**src/rtl/btn_press_ctrl.sv**
```systemverilog
// Four-button press classifier: SHORT / LONG / REPEAT events per button,
// queued per button and handed to a single valid/ready command port round-robin.
module btn_press_ctrl #(
    parameter int TICK_DIV  = 100_000,
    parameter int LONG_MS   = 1000,
    parameter int REPEAT_MS = 200
) (
    input  logic       clk,
    input  logic       reset,
    input  logic [3:0] i_btn_lvl,
    input  logic       i_cmd_ready,
    output logic       o_cmd_valid,
    output logic [1:0] o_cmd_btn,
    output logic [1:0] o_cmd_type,
    output logic       o_overrun
);

    localparam int NB       = 4;
    localparam int TW       = (TICK_DIV > 1) ? $clog2(TICK_DIV) : 1;
    localparam int HOLD_MAX = (LONG_MS > REPEAT_MS) ? LONG_MS : REPEAT_MS;
    localparam int HW       = $clog2(HOLD_MAX + 1);

    localparam logic [TW-1:0] TICK_LAST   = TW'(TICK_DIV - 1);
    localparam logic [HW-1:0] LONG_LAST   = HW'(LONG_MS - 1);
    localparam logic [HW-1:0] REPEAT_LAST = HW'(REPEAT_MS - 1);

    typedef enum logic [1:0] {
        ST_IDLE,
        ST_PRESSED,
        ST_HELD
    } btn_state_e;

    typedef enum logic [1:0] {
        CMD_SHORT  = 2'b00,
        CMD_LONG   = 2'b01,
        CMD_REPEAT = 2'b10
    } cmd_type_e;

    // ------------------------------------------------------------------
    // 1 ms tick
    // ------------------------------------------------------------------
    logic [TW-1:0] tick_cnt;
    logic          tick;

    assign tick = (tick_cnt == TICK_LAST);

    // NOTE: sequential state is always updated with <= so every flop samples
    // the pre-edge value of its neighbours, independent of statement order.
    always_ff @(posedge clk or posedge reset) begin
        if (reset) begin
            tick_cnt <= '0;
        end else if (tick) begin
            tick_cnt <= '0;
        end else begin
            tick_cnt <= tick_cnt + 1'b1;
        end
    end

    // ------------------------------------------------------------------
    // Edge detection
    // ------------------------------------------------------------------
    logic [NB-1:0] prev_lvl;
    logic [NB-1:0] press_evt;
    logic [NB-1:0] rel_evt;

    assign press_evt = i_btn_lvl & ~prev_lvl;
    assign rel_evt   = ~i_btn_lvl & prev_lvl;

    always_ff @(posedge clk or posedge reset) begin
        if (reset) begin
            prev_lvl <= '0;
        end else begin
            prev_lvl <= i_btn_lvl;
        end
    end

    // ------------------------------------------------------------------
    // Per-button press classifier
    // ------------------------------------------------------------------
    btn_state_e    state_q  [NB];
    logic [HW-1:0] hold_cnt [NB];

    always_ff @(posedge clk or posedge reset) begin
        if (reset) begin
            for (int b = 0; b < NB; b++) begin
                state_q[b]  <= ST_IDLE;
                hold_cnt[b] <= '0;
            end
        end else begin
            for (int b = 0; b < NB; b++) begin
                case (state_q[b])
                    ST_IDLE: begin
                        if (press_evt[b]) begin
                            state_q[b]  <= ST_PRESSED;
                            hold_cnt[b] <= '0;
                        end
                    end
                    ST_PRESSED: begin
                        // A release always beats a coinciding terminal tick.
                        if (rel_evt[b]) begin
                            state_q[b] <= ST_IDLE;
                        end else if (tick) begin
                            if (hold_cnt[b] == LONG_LAST) begin
                                state_q[b]  <= ST_HELD;
                                hold_cnt[b] <= '0;
                            end else begin
                                hold_cnt[b] <= hold_cnt[b] + 1'b1;
                            end
                        end
                    end
                    ST_HELD: begin
                        if (rel_evt[b]) begin
                            state_q[b] <= ST_IDLE;
                        end else if (tick) begin
                            if (hold_cnt[b] == REPEAT_LAST) begin
                                hold_cnt[b] <= '0;
                            end else begin
                                hold_cnt[b] <= hold_cnt[b] + 1'b1;
                            end
                        end
                    end
                    default: begin
                        state_q[b] <= ST_IDLE;
                    end
                endcase
            end
        end
    end

    // Event decode mirrors the transitions above.
    logic [NB-1:0] ev_raise;
    cmd_type_e     ev_type [NB];

    // NOTE: every always_comb output gets a default before any branch, so no
    // path leaves it unassigned and no latch is inferred.
    always_comb begin
        ev_raise = '0;
        for (int b = 0; b < NB; b++) begin
            ev_type[b] = CMD_SHORT;
            case (state_q[b])
                ST_PRESSED: begin
                    if (rel_evt[b]) begin
                        ev_raise[b] = 1'b1;
                        ev_type[b]  = CMD_SHORT;
                    end else if (tick && (hold_cnt[b] == LONG_LAST)) begin
                        ev_raise[b] = 1'b1;
                        ev_type[b]  = CMD_LONG;
                    end
                end
                ST_HELD: begin
                    if (!rel_evt[b] && tick && (hold_cnt[b] == REPEAT_LAST)) begin
                        ev_raise[b] = 1'b1;
                        ev_type[b]  = CMD_REPEAT;
                    end
                end
                default: begin
                    ev_raise[b] = 1'b0;
                end
            endcase
        end
    end

    // ------------------------------------------------------------------
    // Round-robin grant into the output register
    // ------------------------------------------------------------------
    logic [NB-1:0] pend_q;
    cmd_type_e     pend_type_q [NB];
    logic [1:0]    last_grant;
    logic          out_free;
    logic          grant_any;
    logic [1:0]    grant_idx;
    logic [1:0]    rr_cand;
    logic [NB-1:0] grant_oh;

    always_comb begin
        out_free  = ~o_cmd_valid | i_cmd_ready;
        grant_any = 1'b0;
        grant_idx = '0;
        rr_cand   = '0;
        for (int k = 1; k <= NB; k++) begin
            rr_cand = last_grant + 2'(k);
            if (out_free && !grant_any && pend_q[rr_cand]) begin
                grant_any = 1'b1;
                grant_idx = rr_cand;
            end
        end
    end

    assign grant_oh = grant_any ? (4'b0001 << grant_idx) : '0;

    always_ff @(posedge clk or posedge reset) begin
        if (reset) begin
            // NOTE: the pending-type array is only four small registers, so it is
            // reset along with everything else rather than left undefined.
            for (int b = 0; b < NB; b++) begin
                pend_type_q[b] <= CMD_SHORT;
            end
            pend_q      <= '0;
            last_grant  <= 2'd3;
            o_cmd_valid <= 1'b0;
            o_cmd_btn   <= '0;
            o_cmd_type  <= '0;
            o_overrun   <= 1'b0;
        end else begin
            // A new event outranks a same-cycle grant, so it survives the clear.
            for (int b = 0; b < NB; b++) begin
                if (ev_raise[b]) begin
                    pend_q[b]      <= 1'b1;
                    pend_type_q[b] <= ev_type[b];
                end else if (grant_oh[b]) begin
                    pend_q[b] <= 1'b0;
                end
            end

            if (|(ev_raise & pend_q & ~grant_oh)) begin
                o_overrun <= 1'b1;
            end

            if (grant_any) begin
                o_cmd_valid <= 1'b1;
                o_cmd_btn   <= grant_idx;
                o_cmd_type  <= pend_type_q[grant_idx];
                last_grant  <= grant_idx;
            end else if (out_free) begin
                o_cmd_valid <= 1'b0;
            end
        end
    end

endmodule

```
**config.mk**
```make
export PLATFORM = ihp-sg13g2
export DESIGN_NAME = btn_press_ctrl
export DESIGN_NICKNAME = d
export VERILOG_FILES = /design/src/rtl/btn_press_ctrl.sv
export SDC_FILE = /design/constraint.sdc
export NUM_CORES = 1
export LEC_CHECK = 0
export BUFFER_PORTS_ARGS = -buffer_cell sg13g2_buf_2
export CORE_MARGIN = 24
export CORE_UTILIZATION = 59
export CTS_BUF_LIST = sg13g2_buf_16
export CTS_CLUSTER_SIZE = 5
export DETAILED_ROUTE_END_ITERATION = 10
export PLACE_DENSITY = 0.87
export RECOVER_POWER = 25
export SYNTH_ARGS = -nofsm -noshare
export SYNTH_HDL_FRONTEND = slang
export SYNTH_SLANG_ARGS = --single-unit
```
**constraint.sdc**
```tcl
create_clock -name clk -period 2.28 [get_ports clk]
set_input_delay 0.342 -clock clk [delete_from_list [all_inputs] [get_ports clk]]
set_output_delay 0.342 -clock clk [all_outputs]
set_load 0.02 [all_outputs]
```
==> summary.txt, run 1 <==
Yosys
  – Post-synth design cell area: 0.00880 mm²
  – Synth Instances: 551
  – Yosys cell types: 33
  – Post-synthesis sequential area ratio: 49.5%
  – Flops & latches, synth: 89
  – Avg Cell Area, Syn: 16.0 µm²
  – YS warnings: 1
  – Post-synth net total: 558

STA
  – Final Setup Violations: 0
  – Min Clock Period, post-route: 1.93 ns
  – Unrepaired setup endpoints after global routing: false
  – Worst-Margin Slew: 0.495 ns
  – Final Hold Viols: 0
  – Max-slew violations: 0
  – Period Utilization, post-route: 84.7%
  – Sum Neg Setup Slack: 0 ns
  – Pins over their fanout limit: 1
  – Rel. slew slack: 80.3%
  – WHS: 0.241 ns
  – Clock skew: 0.00970 ns
  – Maximum clock frequency: 0.518 GHz

Critical path
  – Req. time, crit path: 2.35 ns
  – CP Max Fanout: 8
  – Setup CP Type: reg -> reg
  – Reg2reg path depth: 7
  – Worst Setup Start Kind: register
  – Crit end category: register
  – Data arrival, critical path: 2.00 ns

Clocking
  – Num Clock Sinks: 89
  – Latest clock arrival within the worst-skew pair: 0.22 ns
  – Cts hold-fix bufs: 0
  – Clk slew on worst S/H paths: 0.03 ns
  – Post-CTS Setup Bufs: 0
  – Post-CTS sizing: 0
  – CTS Buffer Depth: 2
  – H-tree levels: 4
  – CTS tree: built
  – TritonCTS Buffers: 17
  – Root Driver: buf_16

Hold path
  – Hold Path Class: in -> reg
  – Hold depth: 1

Placed design
  – Hpwl dp: 10300 µm
  – DP Area: 0.00879 mm²
  – Port Buffer Count: 12
  – Global placement routability congestion: 0.471

Floorplanning
  – DIE WIDTH: 170 µm
  – Top Ports: 13
  – Die height: 170 µm
  – Starting density of the core: 61.6%
  – Core Rows: 31
  – Die area: 0.0289 mm²
  – Core Region: 0.0143 mm²
  – Tap cells: 0

Global routing
  – Vias in the first global route: 3760
  – First-pass GRT wire length: 23200 µm
  – Grt total ovfl: 0
  – Pin count of the biggest net entering global routing: 17
  – All-Layer GR Usage: 6.91%
  – Initial antenna violation count: 0

Route
  – Post-DR wirelength/cell: 24.4 µm
  – Final wirelength: 14100 µm
  – First-pass iteration count of the detailed router: 5
  – Drt initial violations: 306
  – Vias/cell: 6.87
  – # DRC: 0
  – Vias: 3956
  – DRT antenna net count: 0

Layout
  – Post-route cell area: 0.00958 mm²
  – Post-layout util: 67.1%
  – Area Overhead vs Synth: 8.89%
  – Most frequent cells in the layout: dfrbpq_1, nor2_1, o21ai_1, nand2_1, a21oi_1
  – Final nets: 578
  – Share of layout cells above drive strength 1: 4.69%
  – Commonest non-fill, non-tap cell in the layout: dfrbpq_1
  – Diode count: 0

Outcome
  – Outcome: finished, violations left
  – Failing checks: max-fanout violations

Pwr
  – Max VDD drop: 10.9 mV
  – PwrDens: 474 mW/mm²
  – Power Total: 4.54 mW
  – Total leakage power: 354 nW

Job
  – Max_cap viols: 0
[stage by stage]
| step | setup WS [ns] | cells |
|---|---|---|
| 5_1_grt | 0.219 | 576 |
| 2_1_floorplan | 0.192 | 551 |
| 3_5_place_dp | 0.406 | 552 |
| 6_report | 0.350 | 576 |
| 4_1_cts | 0.382 | 576 |
| 3_3_place_gp | 0.477 | 552 |
[final timing paths]
path,slack [ns],to,from
worst min-delay path,0.24,prev_lvl[3],i_btn_lvl[3]
max in group asynchronous,1.02,o_cmd_type[0],reset
worst max-delay path,0.35,hold_cnt[37],tick_cnt[16]
min in group asynchronous,0.49,hold_cnt[21],reset
worst min register to register,0.29,tick_cnt[2],tick_cnt[2]
worst max register to register,0.35,hold_cnt[37],tick_cnt[16]
[layer usage]
metal   part of all wire [%]  vias up  GRT usage (%)  routed length, µm
Metal5                 0.043        -              0                  6
Metal4                   6.0        2          0.203                850
Metal3                    40      155           9.66               5610
Metal2                    54     1794           18.8               7580
Metal1                     -     2005              -                  -
[cell type report]
class                   count  area, µm²
clock buffers              17        771
clock inverters             7       38.1
fillers                   664       4700
inverters                  18       98.0
multi-input cells         411       4060
flip-flops and latches     89       4360
repair buffers             34        254
[synthesized netlist by cell type (all sizes together)]
| master | count | area [µm²] |
|---|---|---|
| nor2b | 25 | 227 |
| and4 | 5 | 72.6 |
| nand4 | 14 | 152 |
| or2 | 14 | 127 |
| nand3b | 9 | 114 |
| buf | 33 | 281 |
| inv | 18 | 98.0 |
| xnor2 | 13 | 189 |
| mux4 | 1 | 38.1 |
| nor3 | 12 | 123 |
| xor2 | 18 | 261 |
| mux2 | 6 | 109 |
| nand2b | 16 | 145 |
| or4 | 5 | 72.6 |
| nand3 | 23 | 209 |
| a21o | 7 | 88.9 |
| nand2 | 45 | 330 |
| a221oi | 3 | 43.5 |
| and2 | 14 | 127 |
| and3 | 7 | 88.9 |
| nor4 | 12 | 163 |
| a21oi | 37 | 336 |
| dfrbpq | 89 | 4360 |
| or3 | 4 | 50.8 |
| nor2 | 65 | 472 |
| a22oi | 7 | 75.9 |
| o21ai | 49 | 445 |
[logic make-up (layout without fill, tap and decap cells)]
kind of cell,count (synthesis),count (layout),synth area share (%)
compound gates,103,103,11.2
simple gates,270,270,28.1
flops,89,89,49.5
mux,7,7,1.67
buf+inv,51,76,4.31
xor+xnor,31,31,5.11
[flip-flops by register name, indices dropped and copies added, names as in the netlist]
| register | count |
|---|---|
| prev_lvl | 4 |
| o_cmd_btn | 2 |
| last_grant | 2 |
| o_cmd_type | 2 |
| hold_cnt | 40 |
| pend_type_q | 8 |
| pend_q | 4 |
| o_overrun | 1 |
| o_cmd_valid | 1 |
| tick_cnt | 17 |
| state_q | 8 |
[where the power goes]
group          internal [mW]  switching [mW]  total (mW)
Combinational          0.247           0.337       0.584
Sequential              2.30          0.0987        2.40
Clock                   1.08           0.473        1.56
[worst max-delay path, stage by stage (launching register included)]
cell      delay (ns)
dfrbpq_1        0.21
nor2b_1         0.12
nand4_1         0.44
nor4_2          0.29
a21oi_1         0.25
buf_1           0.19
or2_1           0.16
o21ai_1         0.13
Power figures use the tool's default switching activity.
==> inputs of run 2 (changes only) <==
--- a/config.mk
+++ b/config.mk
@@ -5,6 +5,7 @@
 export SDC_FILE = /design/constraint.sdc
 export NUM_CORES = 1
 export LEC_CHECK = 0
+export ABC_AREA = 1
 export BUFFER_PORTS_ARGS = -buffer_cell sg13g2_buf_2
 export CORE_MARGIN = 24
 export CORE_UTILIZATION = 59
==> constraint.sdc (replaced) <==
create_clock -name clk -period 2 [get_ports clk]
set_input_delay 0.3 -clock clk [delete_from_list [all_inputs] [get_ports clk]]
set_output_delay 0.3 -clock clk [all_outputs]
set_load 0.02 [all_outputs]
==> run 2 against run 1 <==
Effect of this change: highest routed layer unchanged; the flow still finishes with violations (max-fanout violations); clock power is 14% higher; first-iteration DRC count is 36% lower; clock-buffer cell count stayed put; synthesized cell count is 9.8% higher; via count is 4.6% higher; critical endpoint is now hold_cnt[29]; register-to-register slack worse by 0.12 ns; sequential power is 21% higher; sequential share of layout area is 0.21 points lower.
==> summary.txt, run 2 <==
Clocking
  – CTS Buffer Depth: 2
  – TritonCTS Buffers: 17
  – H-tree levels: 4
  – Post-CTS sizing: 0
  – Latest clock arrival within the worst-skew pair: 0.21 ns
  – Cts hold-fix bufs: 0
  – Root Driver: buf_16
  – Clk slew on worst S/H paths: 0.02 ns
  – Post-CTS Setup Bufs: 0
  – CTS tree: built
  – Num Clock Sinks: 89

Hold path
  – Hold depth: 1
  – Hold path start: i_btn_lvl[1]
  – Hold Path Class: in -> reg
  – Hold Path End: prev_lvl[1]

STA
  – Maximum clock frequency: 0.565 GHz
  – Worst-Margin Slew: 0.293 ns
  – Period Utilization, post-route: 88.4%
  – Max-slew violations: 0
  – Clock skew: 0.00626 ns
  – Final Hold Viols: 0
  – Worst setup slack after layout: 0.232 ns
  – Sum Neg Setup Slack: 0 ns
  – Min Clock Period, post-route: 1.77 ns
  – Final Setup Violations: 0
  – Pins over their fanout limit: 1
  – Unrepaired setup endpoints after global routing: false
  – Rel. slew slack: 88.3%

Yosys
  – Area fraction of the dominant cell type after synthesis: 50.6%
  – Main synth FF type: dfrbpq_1
  – Top cells by count, synth: inv_1, nand2_1, dfrbpq_1
  – Yosys cell types: 28
  – Post-synth design cell area: 0.00862 mm²
  – Synth area leaders: dfrbpq_1, nand2_1, nor2_1
  – Avg Cell Area, Syn: 14.2 µm²
  – YS warnings: 1
  – Post-synth net total: 612
  – Leading area contributor after synthesis: dfrbpq_1
  – Flops & latches, synth: 89
  – Post-synthesis sequential area ratio: 50.6%
  – Count leader, synth: inv_1
  – Synth Instances: 605

Critical path
  – Reg-to-Reg End: hold_cnt[29]
  – Setup CP Type: reg -> reg
  – Worst reg2reg setup slack: 0.23 ns
  – Worst Setup Start Kind: register
  – Reg2reg path depth: 10
  – Data arrival, critical path: 1.86 ns
  – Reg2reg start: tick_cnt[0]
  – Crit end category: register
  – Max incr delay on CP: 0.24 ns
  – CP Max Fanout: 5
  – Worst path slowest cell: nor4_1
  – CP Buf/Inv Count: 1
  – CP Cell Sequence: nand2_2, nor3_2, and2_2, nand2_1, buf_1, o21ai_1, nand2_1, nor4_1, xnor2_1, nor2_1
  – Crit path max-delay family: simple AND/OR/NAND/NOR gates
  – Req. time, crit path: 2.09 ns
  – Most used cell, CP: nand2_1

Route
  – Drt initial violations: 196
  – First-pass iteration count of the detailed router: 4
  – DRT antenna net count: 0
  – Final wirelength: 13600 µm
  – Post-DR wirelength/cell: 20.7 µm
  – Vias: 4139
  – # DRC: 0
  – Vias/cell: 6.31

Layout
  – Final nets: 658
  – Largest Register: hold_cnt
  – Area Overhead vs Synth: 11.7%
  – Commonest non-fill, non-tap cell in the layout: inv_1
  – Largest register FFs: 40
  – Share of layout cells above drive strength 1: 6.10%
  – Largest registers: hold_cnt x40, tick_cnt x17
  – Most frequent cells in the layout: inv_1, nand2_1, dfrbpq_1, nor2_1
  – Final Non-Filler Cells: 656
  – Post-route cell area: 0.00963 mm²
  – Diode count: 0
  – Layout fillers: 666

Floorplanning
  – Top Ports: 13
  – DIE WIDTH: 169 µm
  – Core Region: 0.0141 mm²
  – Tap cells: 0
  – Die height: 169 µm
  – Core Rows: 31
  – Starting density of the core: 61.0%
  – Die area: 0.0285 mm²

Placed design
  – Place WS: 0.274 ns
  – DP Area: 0.00883 mm²
  – Global placement routability congestion: 0.493
  – Port Buffer Count: 12
  – Hpwl dp: 10200 µm
  – Placed Cells incl. Taps: 632

Global routing
  – Pin count of the biggest net entering global routing: 17
  – First-pass GRT wire length: 23600 µm
  – Initial antenna violation count: 0
  – Grt total ovfl: 0
  – Vias in the first global route: 4127
  – All-Layer GR Usage: 6.92%

Job
  – Max_cap viols: 0

Pwr
  – PwrDens: 622 mW/mm²
  – Max VDD drop: 13.4 mV
  – Total leakage power: 341 nW

Outcome
  – Failing checks: max-fanout violations
  – Outcome: finished, violations left
## run 2: cell types whose count changed after synthesis, sizes merged, moves of 16 or more
cell   delta
o21ai    -17
xor2     -16
nor2     +17
inv      +85
nand2    +52
buf      -29
## run 2: metrics by stage
stage / utilization (%) / power (mW) / hold WS [ns]
finish: 68.2 / 5.99 / 0.204
global route: 68.2 / 6.27 / 0.178
CTS: 68.3 / 6.00 / 0.172
detailed placement: 62.5 / 4.20 / 0.275
global placement: 62.5 / 4.14 / 0.269
floorplan: - / 3.89 / 0.258
## run 2: layout make-up
cell class | instances | area, µm² | share of cell area (%)
Clock buffer | 17 | 771 | 8.01
Clock inverter | 7 | 38.1 | 0.396
Inverter | 103 | 572 | 5.94
Multi-Input combinational cell | 409 | 3650 | 37.9
Sequential cell | 89 | 4360 | 45.3
Timing Repair Buffer | 31 | 240 | 2.49
## run 2: worst register-to-register path, stage delays in order, from the launching register on
cell      delay (ns)
dfrbpq_1        0.21
nand2_2         0.09
nor3_2          0.14
and2_2          0.18
nand2_1         0.16
buf_1           0.16
o21ai_1         0.10
nand2_1         0.16
nor4_1          0.24
xnor2_1         0.16
nor2_1          0.06
## run 2: cells by family (layout without fill, tap and decap cells)
logic type	after synthesis	count (layout)	share of synthesized area, %
buffers and inverters	107	158	7.09
AND/OR/NAND/NOR	318	318	31.4
flip-flops	89	89	50.6
AO/OA/AOI/OAI	78	78	8.73
XOR/XNOR	13	13	2.19
## run 2: how the worst max path moves through the flow
stage | startpoint | end | slack (ns) | cells past startpoint
after floorplan | tick_cnt[0] | hold_cnt[16] | 0.52 | 11
after global placement | tick_cnt[0] | tick_cnt[16] | 0.38 | 9
after detailed placement | tick_cnt[0] | hold_cnt[29] | 0.27 | 10
after CTS | tick_cnt[0] | hold_cnt[29] | 0.23 | 10
after global routing | tick_cnt[0] | tick_cnt[16] | 0.05 | 9
final | tick_cnt[0] | hold_cnt[29] | 0.23 | 10
## run 2: power by group
group	switching (mW)	internal [mW]	total [mW]
Combinational	0.834	0.470	1.30
Sequential	0.122	2.78	2.91
Clock	0.541	1.24	1.78
## run 2: routing by layer
metal	routed length [µm]	GRT usage [%]
Metal2	7330	18.5
Metal3	5580	10.0
Metal4	660	0.205
Metal5	18	0
